## src/rtl/pp_row_accumulator.sv

```systemverilog
// pp_row_accumulator: serial partial-product row accumulator.
// Sums WIDTH shifted rows into a 2*WIDTH-bit unsigned product.
module pp_row_accumulator #(
  parameter int WIDTH = 16,
  parameter int CW    = 5
) (
  input  logic               clk,
  input  logic               rst,
  output logic [CW-1:0]      row_sel,
  input  logic               row_valid,
  output logic               row_ready,
  input  logic [WIDTH-1:0]   row_data,
  output logic               prod_valid,
  input  logic               prod_ready,
  output logic [2*WIDTH-1:0] prod_data,
  output logic               busy
);

  localparam int PW = 2 * WIDTH;

  typedef enum logic {
    ACCUM = 1'b0,
    DONE  = 1'b1
  } state_t;

  state_t        state_q;
  state_t        state_d;
  logic [PW-1:0] acc_q;
  logic [PW-1:0] acc_d;
  logic [CW-1:0] sel_q;
  logic [CW-1:0] sel_d;
  logic          busy_q;
  logic          busy_d;

  logic [PW-1:0] row_ext;
  logic [PW-1:0] row_shift;
  logic [CW-1:0] shamt;
  logic          row_fire;
  logic          last_row;

  // Row k lands at weight 2^(k-1); shift range is 0..WIDTH-1.
  assign shamt     = sel_q - CW'(1);
  assign row_ext   = {{WIDTH{1'b0}}, row_data};
  assign row_shift = row_ext << shamt;

  assign row_ready = (state_q == ACCUM);
  assign row_fire  = row_valid && row_ready;
  assign last_row  = (sel_q == CW'(WIDTH));

  assign prod_valid = (state_q == DONE);
  assign prod_data  = acc_q;
  assign row_sel    = sel_q;
  assign busy       = busy_q;

  // State and datapath registers.
  always_ff @(posedge clk) begin
    if (rst) begin
      state_q <= ACCUM;
      acc_q   <= '0;
      sel_q   <= CW'(1);
      busy_q  <= 1'b0;
    end else begin
      state_q <= state_d;
      acc_q   <= acc_d;
      sel_q   <= sel_d;
      busy_q  <= busy_d;
    end
  end

  // Next-state: accumulate rows, then hold product until taken.
  always_comb begin
    state_d = state_q;
    acc_d   = acc_q;
    sel_d   = sel_q;
    busy_d  = busy_q;
    unique case (state_q)
      ACCUM: begin
        if (row_fire) begin
          acc_d = acc_q + row_shift;
          if (last_row) begin
            state_d = DONE;
            sel_d   = CW'(1);
            busy_d  = 1'b0;
          end else begin
            sel_d  = sel_q + CW'(1);
            busy_d = 1'b1;
          end
        end
      end
      DONE: begin
        if (prod_ready) begin
          state_d = ACCUM;
          acc_d   = '0;
        end
      end
      default: begin
        state_d = ACCUM;
      end
    endcase
  end

endmodule

```

## config.mk

```make
export PLATFORM = asap7
export DESIGN_NAME = pp_row_accumulator
export DESIGN_NICKNAME = d
export VERILOG_FILES = /design/src/rtl/pp_row_accumulator.sv
export SDC_FILE = /design/constraint.sdc
export NUM_CORES = 1
export LEC_CHECK = 0
export ABC_AREA = 1
export ABC_CLOCK_PERIOD_IN_PS = 440
export BUFFER_PORTS_ARGS = -buffer_cell BUFx2_ASAP7_75t_R
export CAP_MARGIN = 5
export CORE_MARGIN = 2
export CORE_UTILIZATION = 57
export CORNER = TC
export DETAILED_ROUTE_END_ITERATION = 12
export PLACE_DENSITY = 0.87
export SLEW_MARGIN = 20
export SYNTH_ARGS = -nofsm -noshare
export SYNTH_HDL_FRONTEND = slang
export SYNTH_SLANG_ARGS = --single-unit
```

## constraint.sdc

```tcl
# times in ps, capacitances in fF
create_clock -name clk -period 440 [get_ports clk]
set_clock_uncertainty 20 [all_clocks]
set_input_delay 22 -clock clk [delete_from_list [all_inputs] [get_ports clk]]
set_output_delay 22 -clock clk [all_outputs]
set_load 0.5 [all_outputs]
```

==> flow_summary.toml, run 1 <==
[timing]
fin_crit_sh_pct = 120
drv_slew = 0
fmax_mhz = 1900
fin_ws_ps = -86.9
tightest_slew_ps = 148
hold_viol_final = 0
fin_setup_tns_ps = -1756
setup_viol = 28
maxSlewHeadroom_pct = 53.7
rsz0062_at_grt = "true"
fin_crit_ps = 527

[min_path]
hold_end = "row_sel[2]$_SDFFE_PP0P_"
min_path_cells = 4
hold_path_startpoint = "rst"
min_path_type = "in -> reg"

[drt]
drtAntennaViolNets = 0
dr_total_vias = 10364
via_per_inst = 7.42
drc = 0
drt_iter0_markers = 165
routed-wl-m3_mm = 1.86
routed_wl_mm = 3.39
post_drt_wl_per_cell_um = 2.43
m2Wirelength_um = 940
first_pass_iters = 4
m4_length_um = 447

[worst_setup_path]
reg2reg_to = "prod_data[23]$_SDFFE_PP0P_"
ff2ff_path_depth = 17
cp.required_ps = 467
crit_path_start_kind = "register"
endpoint_kind = "register"
crit_arrival_ps = 554
rrSetupSlack_ps = -87
crit_type = "reg -> reg"
r2r_start = "row_sel[0]$_SDFFE_PP1P_"
worst-path-max-fanout = 8

[yosys]
ys_ff_latch = 39
yosysUniqueCellTypes = 36
syn_inst = 1013
netlist_area_um2 = 108
ys_seq_area_share_pct = 10.5
yosys_warnings = 1
avgSynthCellArea_um2 = 0.107
synth_fp_nets = 1034

[clock_network]
clockBufferDepth = 2
cts_tree = "built"
clk-insertion-delay-late_ps = 61
cts-root-buf = "BUFx4"
clock-sinks = 39
htreeDepth = 2
numCtsBuffers = 5
clkTransAtPathRegs_ps = 28

[power]
p_switching_mw = 0.401
p_per_area_nw_per_um2 = 5980
ir_worst_vdd_mv = 1.82
power_frac_seq_pct = 16.1
p_leak_nw = 140
intPower_mw = 0.425
swShare_pct = 48.5
power_frac_comb_pct = 71.9
finalPower_mw = 0.826
clockPowerShare_pct = 12.0

[finish]
area_growth_pct = 27.7
seqCellArea_um2 = 11.4
n_fill_cell = 730
postLayoutCellArea_um2 = 138
mostFrequentLayoutCells = "BUFx3, AOI21x1, OAI21x1"
nets = 1316
layout-drive-gt1-share_pct = 37.7
n_antenna_cell = 0
finish.utilization_pct = 74.6
multi_input_area_um2 = 87.8
final_common_cell = "BUFx3"

[floorplan]
rows = 50
die_y_um = 17.8
dieArea_um2 = 316
pin_count = 60
core_um2 = 185
initial_core_util_pct = 58.4
fp.dieW_um = 17.8

[global_route]
grt_pass1_vias = 9371
grt_use_total_pct = 11.7
grt_overflow = 0
grt_pass1_wl_mm = 4.81
grt_max_degree = 29

[place]
pre_cts_ws_ps = -70.4
gp_congestion = 0.667
placed_area_um2 = 131
numPortBuffers = 59
dp_hpwl_mm = 2.59

[run]
max_cap_violations = 0

[outcome]
violations = "setup timing"
status = "finished, violations left"
==> cells in the mapped netlist (all sizes together) <==
master	number	share of area, %
XNOR2	1	0.15
OR4	1	0.094
NOR2	151	13
AOI211	1	0.16
AND2	31	2.6
OAI21	147	16
AO21	39	3.2
AND3	10	0.81
MAJ	1	0.12
NOR3	14	2.2
FA	1	0.19
NAND2	147	13
AND4	2	0.19
AOI21	158	17
BUF	34	3.9
OR2	7	0.57
INV	148	6.2
AO32	2	0.22
DFFHQN	39	11
OA21	17	1.6
XOR2	34	5.0
OR3	4	0.32
NAND3	23	3.4
OAI22	1	0.13
==> worst max-delay path, stage by stage (launching register included) <==
cell and delay, ps:
DFFHQNx2 86, XOR2x2 58, BUFx6f 29, OAI21x1 20
AOI21x1 27, OAI21x1 20, XOR2x2 49, NOR2x2 21
NAND3x1 23, NAND2x1 22, INVx2 16, NOR2x1 13
NOR2x1 19, INVx1 17, AOI21x1 19, OR2x2 24
NAND2x1 10, AOI21x1 12
==> kinds of logic after synthesis <==
| group | after synthesis | synth area share, % |
|---|---|---|
| and+or+nand+nor | 390 | 35.7 |
| xor gates and xnor gates | 35 | 5.19 |
| AOI/OAI and AO/OA | 365 | 38.2 |
| DFF | 39 | 10.5 |
| adders and majority gates | 2 | 0.310 |
| buffers and inverters | 182 | 10.1 |
==> cell type report <==
class | instances | area share [%]
multi-input combinational | 792 | 63.6
timing repair buffer | 309 | 20.2
sequential | 39 | 8.25
inverter | 148 | 4.95
tap | 100 | 2.11
clock buffer | 8 | 0.886
==> timing repair <==
| item | CTS | global route |
|---|---|---|
| gates cloned | 0 | 1 |
| gates resized for setup | 26 | 22 |
| setup buffers | 12 | 25 |
| hold endpoints to repair | 13 | 0 |
| setup endpoints to repair | 26 | 27 |
| pin swaps | 26 | 59 |
| hold buffers | 4 | 0 |
==> layer usage <==
layer,vias to the layer above,GRT usage [%],part of all wire (%)
M2,5510,23.6,28
M4,122,2.97,13
M6,6,0,0.029
M1,3843,-,-
M5,6,2.24,3.8
M3,877,27.0,55
M7,-,0,0.24
==> metrics by stage <==
stage / std cells / hold WS [ps]
after detailed placement: 1347 / 42.6
final: 1396 / 5.11
after global routing: 1396 / 3.37
after CTS: 1371 / 1.71
after floorplan: 1013 / 29.4
after global placement: 1347 / 42.4
==> registers in the layout, summed over array words and instances (netlist names) <==
signal	count
prod_data	32
busy	1
row_sel	5
prod_valid	1
==> power by group through the flow <==
stage	sequential (mW)	combinational (mW)	clock [mW]
final	0.133	0.594	0.0990
after global routing	0.134	0.610	0.102
after CTS	0.133	0.555	0.0975
after detailed placement	0.137	0.543	0
after global placement	0.137	0.532	0
after floorplan	0.135	0.404	0
==> how the worst max path moves through the flow <==
stage	cells after the start	from	end
2_1_floorplan	19	row_sel[0]$_SDFFE_PP1P_	prod_data[28]$_SDFFE_PP0P_
3_3_place_gp	17	row_sel[0]$_SDFFE_PP1P_	prod_data[31]$_SDFFE_PP0P_
3_5_place_dp	17	row_sel[0]$_SDFFE_PP1P_	prod_data[23]$_SDFFE_PP0P_
4_1_cts	18	row_sel[0]$_SDFFE_PP1P_	prod_data[26]$_SDFFE_PP0P_
5_1_grt	18	row_sel[0]$_SDFFE_PP1P_	prod_data[31]$_SDFFE_PP0P_
6_report	17	row_sel[0]$_SDFFE_PP1P_	prod_data[23]$_SDFFE_PP0P_
No activity file was read; power rests on OpenSTA's default activity.
==> run 2: changes to the inputs <==
--- a/config.mk
+++ b/config.mk
@@ -7,7 +7,7 @@
 export LEC_CHECK = 0
 export ABC_AREA = 1
 export ABC_CLOCK_PERIOD_IN_PS = 440
-export BUFFER_PORTS_ARGS = -buffer_cell BUFx2_ASAP7_75t_R
+export BUFFER_PORTS_ARGS = -buffer_cell BUFx3_ASAP7_75t_R
 export CAP_MARGIN = 5
 export CORE_MARGIN = 2
 export CORE_UTILIZATION = 57
==> flow_summary.toml, run 2 (synthesis gave the netlist of run 1 again) <==
[timing]
hold_viol_final = 19
drv_slew = 0
fin_crit_sh_pct = 122
rsz0062_at_grt = "true"
maxSlewHeadroom_pct = 38.2
setup_viol = 28
tightest_slew_ps = 198
fin_crit_ps = 535
fin_ws_ps = -95.0
whs_ps = -11.7
fmax_mhz = 1870

[place]
dp.cells = 1346
dp_hpwl_mm = 2.47
gp_congestion = 0.679
numPortBuffers = 59

[global_route]
grt_pass1_wl_mm = 4.86
grt_max_degree = 33
grt_pass1_vias = 9505
grt_use_total_pct = 11.8
grt_overflow = 0

[finish]
final_common_cell = "BUFx3"
nets = 1326
fin_cells = 1406
layout-drive-gt1-share_pct = 37.4
largest_reg_flops = 32
mostFrequentLayoutCells = "BUFx3, AOI21x1, OAI21x1"
n_antenna_cell = 0
area_growth_pct = 28.2

[drt]
m4_length_um = 469
dr_total_vias = 10715
drc = 0
first_pass_iters = 4
routed-wl-m3_mm = 1.80
m2Wirelength_mm = 1.00
post_drt_wl_per_cell_um = 2.45
drtAntennaViolNets = 0
routed_wl_mm = 3.44
drt_iter0_markers = 175
via_per_inst = 7.62

[power]
power_frac_comb_pct = 74.4
p_per_area_nw_per_um2 = 5900
swShare_pct = 49.3
p_leak_nw = 142
ir_worst_vdd_mv = 2.03
p_switching_mw = 0.403
clockPowerShare_pct = 9.4
intPower_mw = 0.415
finalPower_mw = 0.818
power_frac_seq_pct = 16.2

[clock_network]
cts_tree = "built"
clockBufferDepth = 2
clock-sinks = 39
numCtsBuffers = 5
clk-insertion-delay-late_ps = 61
htreeDepth = 2
clkTransAtPathRegs_ps = 28
cts-root-buf = "BUFx4"

[floorplan]
core_um2 = 185
fp.dieW_um = 17.8
die_y_um = 17.8
initial_core_util_pct = 58.4
rows = 50
pin_count = 60
dieArea_um2 = 316

[worst_setup_path]
cp.required_ps = 466
endpoint_kind = "register"
slowest_stage = "DFFHQNx2"
cp_cell_sequence = "BUFx3 -> BUFx12f -> AND2x2 -> OAI21x1 -> AOI21x1 -> OAI21x1 -> AOI21x1 -> XOR2x2 -> NAND2x2 -> NOR2x1 -> NAND2x1 -> NOR2x1 -> NOR2x2 -> INVx2 -> AOI21x1 -> OR2x2 -> NAND2x1 -> AOI21x1"
path_common_cell = "AOI21x1"
crit_arrival_ps = 561
cp.buffers_inverters = 3
crit_type = "reg -> reg"
worst-path-max-fanout = 29
max_stage_delay_ps = 72
crit_path_start_kind = "register"
cp_top_family = "simple AND/OR/NAND/NOR gates"

[run]
max_cap_violations = 0

[outcome]
violations = "hold timing, setup timing"
status = "finished, violations left"

[min_path]
min_path_type = "in -> reg"
run 2: cell count changes in the layout (fill, tap and decap cells not counted), sizes merged:
| cell | previous run | this run |
|---|---|---|
| INV | 148 | 150 |
| BUF | 317 | 324 |
| NOR2 | 151 | 152 |
run 2: repair_timing:
action	4_1_cts	5_1_grt
hold endpoints to repair	32	9
resized for setup	25	14
cloned	2	1
pin swaps	33	49
setup buffers	23	23
endpoints found under the setup margin	27	30
hold buffers	4	1
run 2: per-layer routing:
metal / global-route usage [%] / vias to the layer above / part of all wire [%]
M1: - / 3866 / -
M2: 24.3 / 5690 / 29
M3: 26.2 / 1008 / 52
M4: 2.84 / 145 / 14
M5: 3.00 / 4 / 4.6
M6: 0 / 2 / 0.087
M7: 0 / - / 0.17
run 2: final cells by class:
type	instances	area [um^2]
inverters	148	6.84
flip-flops and latches	39	11.4
repair buffers	318	29.6
clock buffers	6	0.714
fillers	695	46.5
multi-input cells	793	87.1
well taps	100	2.92
clock inverters	2	0.175
run 2: path summary, 6_finish.rpt:
path                            from                         end  slack [ps]  cells past startpoint
max reg2reg  row_sel[0]$_SDFFE_PP1P_  prod_data[23]$_SDFFE_PP0P_         -95                     18
min reg2reg        busy$_SDFFE_PP0P_           busy$_SDFFE_PP0P_          49                      2
min                              rst  prod_data[16]$_SDFFE_PP0P_         -12                      2
max          row_sel[0]$_SDFFE_PP1P_  prod_data[23]$_SDFFE_PP0P_         -95                     18
run 2: power by group through the flow:
stage | Sequential [mW] | Combinational (mW) | Clock (mW)
after floorplan | 0.135 | 0.404 | 0
after global placement | 0.137 | 0.541 | 0
after CTS | 0.132 | 0.570 | 0.0759
after detailed placement | 0.137 | 0.550 | 0
after global routing | 0.133 | 0.624 | 0.0797
final | 0.133 | 0.608 | 0.0768
run 2: through the flow:
step	cell area (um^2)	setup slack (ps)	hold WS, ps	util, %	TNS [ps]
floorplan	108	-57.5	29.4	-	-786
detailed placement	132	-81.2	46.4	71.0	-1395
finish	139	-95.0	-11.7	74.9	-2036
global route	139	-98.7	-11.9	74.9	-2183
global placement	132	-73.8	45.3	71.0	-1219
CTS	136	-66.3	-5.50	73.4	-1412
==> run 3: changes to the inputs <==
--- a/config.mk
+++ b/config.mk
@@ -12,6 +12,7 @@
 export CORE_MARGIN = 2
 export CORE_UTILIZATION = 57
 export CORNER = TC
+export CTS_BUF_LIST = BUFx2_ASAP7_75t_R
 export DETAILED_ROUTE_END_ITERATION = 12
 export PLACE_DENSITY = 0.87
 export SLEW_MARGIN = 20
==> flow_summary.toml, run 3 (synthesis gave the netlist of run 1 again) <==
[drt]
routed-wl-m3_mm = 1.83
m2Wirelength_um = 985
via_per_inst = 7.53
drt_iter0_markers = 156
drc = 0
first_pass_iters = 4
dr_total_vias = 10630
drtAntennaViolNets = 0
post_drt_wl_per_cell_um = 2.42
routed_wl_mm = 3.42
m4_length_um = 460

[floorplan]
rows = 50
pin_count = 60
dieArea_um2 = 316
core_um2 = 185
fp.dieW_um = 17.8
initial_core_util_pct = 58.4
die_y_um = 17.8

[clock_network]
clkTransAtPathRegs_ps = 44
cts_tree = "built"
numCtsBuffers = 5
clk-insertion-delay-late_ps = 62
cts-root-buf = "BUFx2"
clockBufferDepth = 2
htreeDepth = 2
clock-sinks = 39

[finish]
area_growth_pct = 29.2
mostFrequentLayoutCells = "BUFx3, AOI21x1, OAI21x1"
layout-drive-gt1-share_pct = 38.5
postLayoutCellArea_um2 = 140
n_fill_cell = 672
final_common_cell = "BUFx3"
nets = 1331
n_antenna_cell = 0
largest_reg_flops = 32

[outcome]
violations = "hold timing, setup timing"
status = "finished, violations left"

[worst_setup_path]
cp.required_ps = 466
endpoint_kind = "register"
crit_path_start_kind = "register"
startpoint = "row_sel[1]$_SDFFE_PP0P_"
crit_type = "reg -> reg"
cp_top_family = "compound AO/OA/AOI/OAI gates"
reg2reg_to = "prod_data[14]$_SDFFE_PP0P_"
ff2ff_path_depth = 17
worst-path-stages = 17
rrSetupSlack_ps = -93
path_common_cell = "AOI21x1"
cp.buffers_inverters = 5
r2r_start = "row_sel[1]$_SDFFE_PP0P_"
slowest_stage = "DFFHQNx1"
cp_cell_sequence = "BUFx6f -> XOR2x2 -> BUFx6f -> OAI21x1 -> AOI21x1 -> BUFx3 -> NAND3x1 -> INVx1 -> NOR2x1 -> AOI21x1 -> AOI21x1 -> NOR3x1 -> NOR2x1 -> BUFx3 -> AO21x1 -> AO21x1 -> AOI21x1"
worst-path-max-fanout = 6
crit_arrival_ps = 558
worstSetupEndpoint = "prod_data[14]$_SDFFE_PP0P_"
max_stage_delay_ps = 65

[power]
swShare_pct = 50.2
power_frac_comb_pct = 76.3
p_per_area_nw_per_um2 = 5790
p_leak_nw = 144
ir_worst_vdd_mv = 1.75
p_switching_mw = 0.407
clockPowerShare_pct = 7.3
intPower_mw = 0.403
power_frac_seq_pct = 16.4

[timing]
rsz0062_at_grt = "true"
hold_viol_final = 1
whs_ps = -2.17
fin_crit_ps = 533
maxSlewHeadroom_pct = 36.3
drv_slew = 0
fmax_mhz = 1880
fin_ws_ps = -92.7
setup_viol = 28
fin_crit_sh_pct = 121
tightest_slew_ps = 204

[global_route]
grt_use_total_pct = 11.9
grt_pass1_vias = 9625
grt_max_degree = 33
grt_pass1_wl_mm = 4.92
grt_overflow = 0

[place]
dp_hpwl_mm = 2.47
gp_congestion = 0.679
pre_cts_ws_ps = -81.2
numPortBuffers = 59
placed_area_um2 = 132

[run]
max_cap_violations = 0

[min_path]
hold_path_startpoint = "rst"
min_path_type = "in -> reg"
## run 3: changes by cell type in the layout (fill, tap and decap cells not counted), moves of 2 or more
cell / change
AND2x2: -5
BUFx3: +3
NOR2x1: -3
AND2x4: +5
BUFx4: -5
INVx2: +3
BUFx6f: +2
NAND2x2: +5
NAND2x1: -5
BUFx2: +5
INVx1: -2
NOR2x2: +3
## run 3: how the worst min path moves through the flow
| stage | endpoint | slack, ps | cells after the start |
|---|---|---|---|
| 2_1_floorplan | prod_valid$_SDFF_PP0_ | 29 | 3 |
| 4_1_cts | prod_data[5]$_SDFFE_PP0P_ | -10 | 2 |
| 3_5_place_dp | prod_valid$_SDFF_PP0_ | 46 | 4 |
| 5_1_grt | prod_data[5]$_SDFFE_PP0P_ | -0.6 | 3 |
| 6_report | prod_data[5]$_SDFFE_PP0P_ | -2 | 3 |
| 3_3_place_gp | prod_valid$_SDFF_PP0_ | 45 | 4 |
## run 3: timing repair
action,4_1_cts,5_1_grt
endpoints found under the setup margin,27,30
resized for setup,37,19
hold endpoints to repair,32,27
hold buffers,4,1
cloned,2,0
setup buffers,34,23
pin swaps,78,62
## run 3: layout make-up
cell class / count / area (um^2) / share of cell area, %
Multi-Input combinational cell: 793 / 87.9 / 62.9
Timing Repair Buffer: 323 / 30.1 / 21.6
Sequential cell: 39 / 11.4 / 8.16
Inverter: 148 / 6.87 / 4.91
Tap cell: 100 / 2.92 / 2.09
Clock buffer: 5 / 0.365 / 0.261
Clock inverter: 3 / 0.233 / 0.167
## run 3: worst reg2reg max path, delay by kind of cell, from the launching register on
kind                   cells  stage delay, ps
AO/OA/AOI/OAI              7             156
buffers and inverters      5             133
AND/OR/NAND/NOR            4              94
flip-flops                 1              65
XOR/XNOR                   1              49
## run 3: metrics by stage
step	total power [mW]	util, %	hold WS, ps	std cells	TNS [ps]
detailed placement	0.687	71.0	46.4	1346	-1395
global placement	0.678	71.0	45.3	1346	-1219
floorplan	0.539	-	29.4	1013	-786
finish	0.810	75.5	-2.17	1411	-2035
CTS	0.771	74.2	-9.79	1393	-1544
global route	0.829	75.5	-0.564	1411	-2323
## run 3: power groups by stage
| stage | clock network, mW | registers, mW | logic, mW |
|---|---|---|---|
| floorplan | 0 | 0.135 | 0.404 |
| global placement | 0 | 0.137 | 0.541 |
| detailed placement | 0 | 0.137 | 0.550 |
| CTS | 0.0576 | 0.132 | 0.581 |
| global route | 0.0625 | 0.133 | 0.634 |
| finish | 0.0589 | 0.133 | 0.618 |
## run 3: layer usage
| metal | part of all wire, % | vias up | global-route usage, % |
|---|---|---|---|
| M4 | 13 | 128 | 3.10 |
| M7 | 0.29 | - | 0.177 |
| M1 | - | 3876 | - |
| M3 | 53 | 944 | 27.1 |
| M6 | 0.029 | 6 | 0 |
| M2 | 29 | 5666 | 24.0 |
| M5 | 3.9 | 10 | 2.85 |
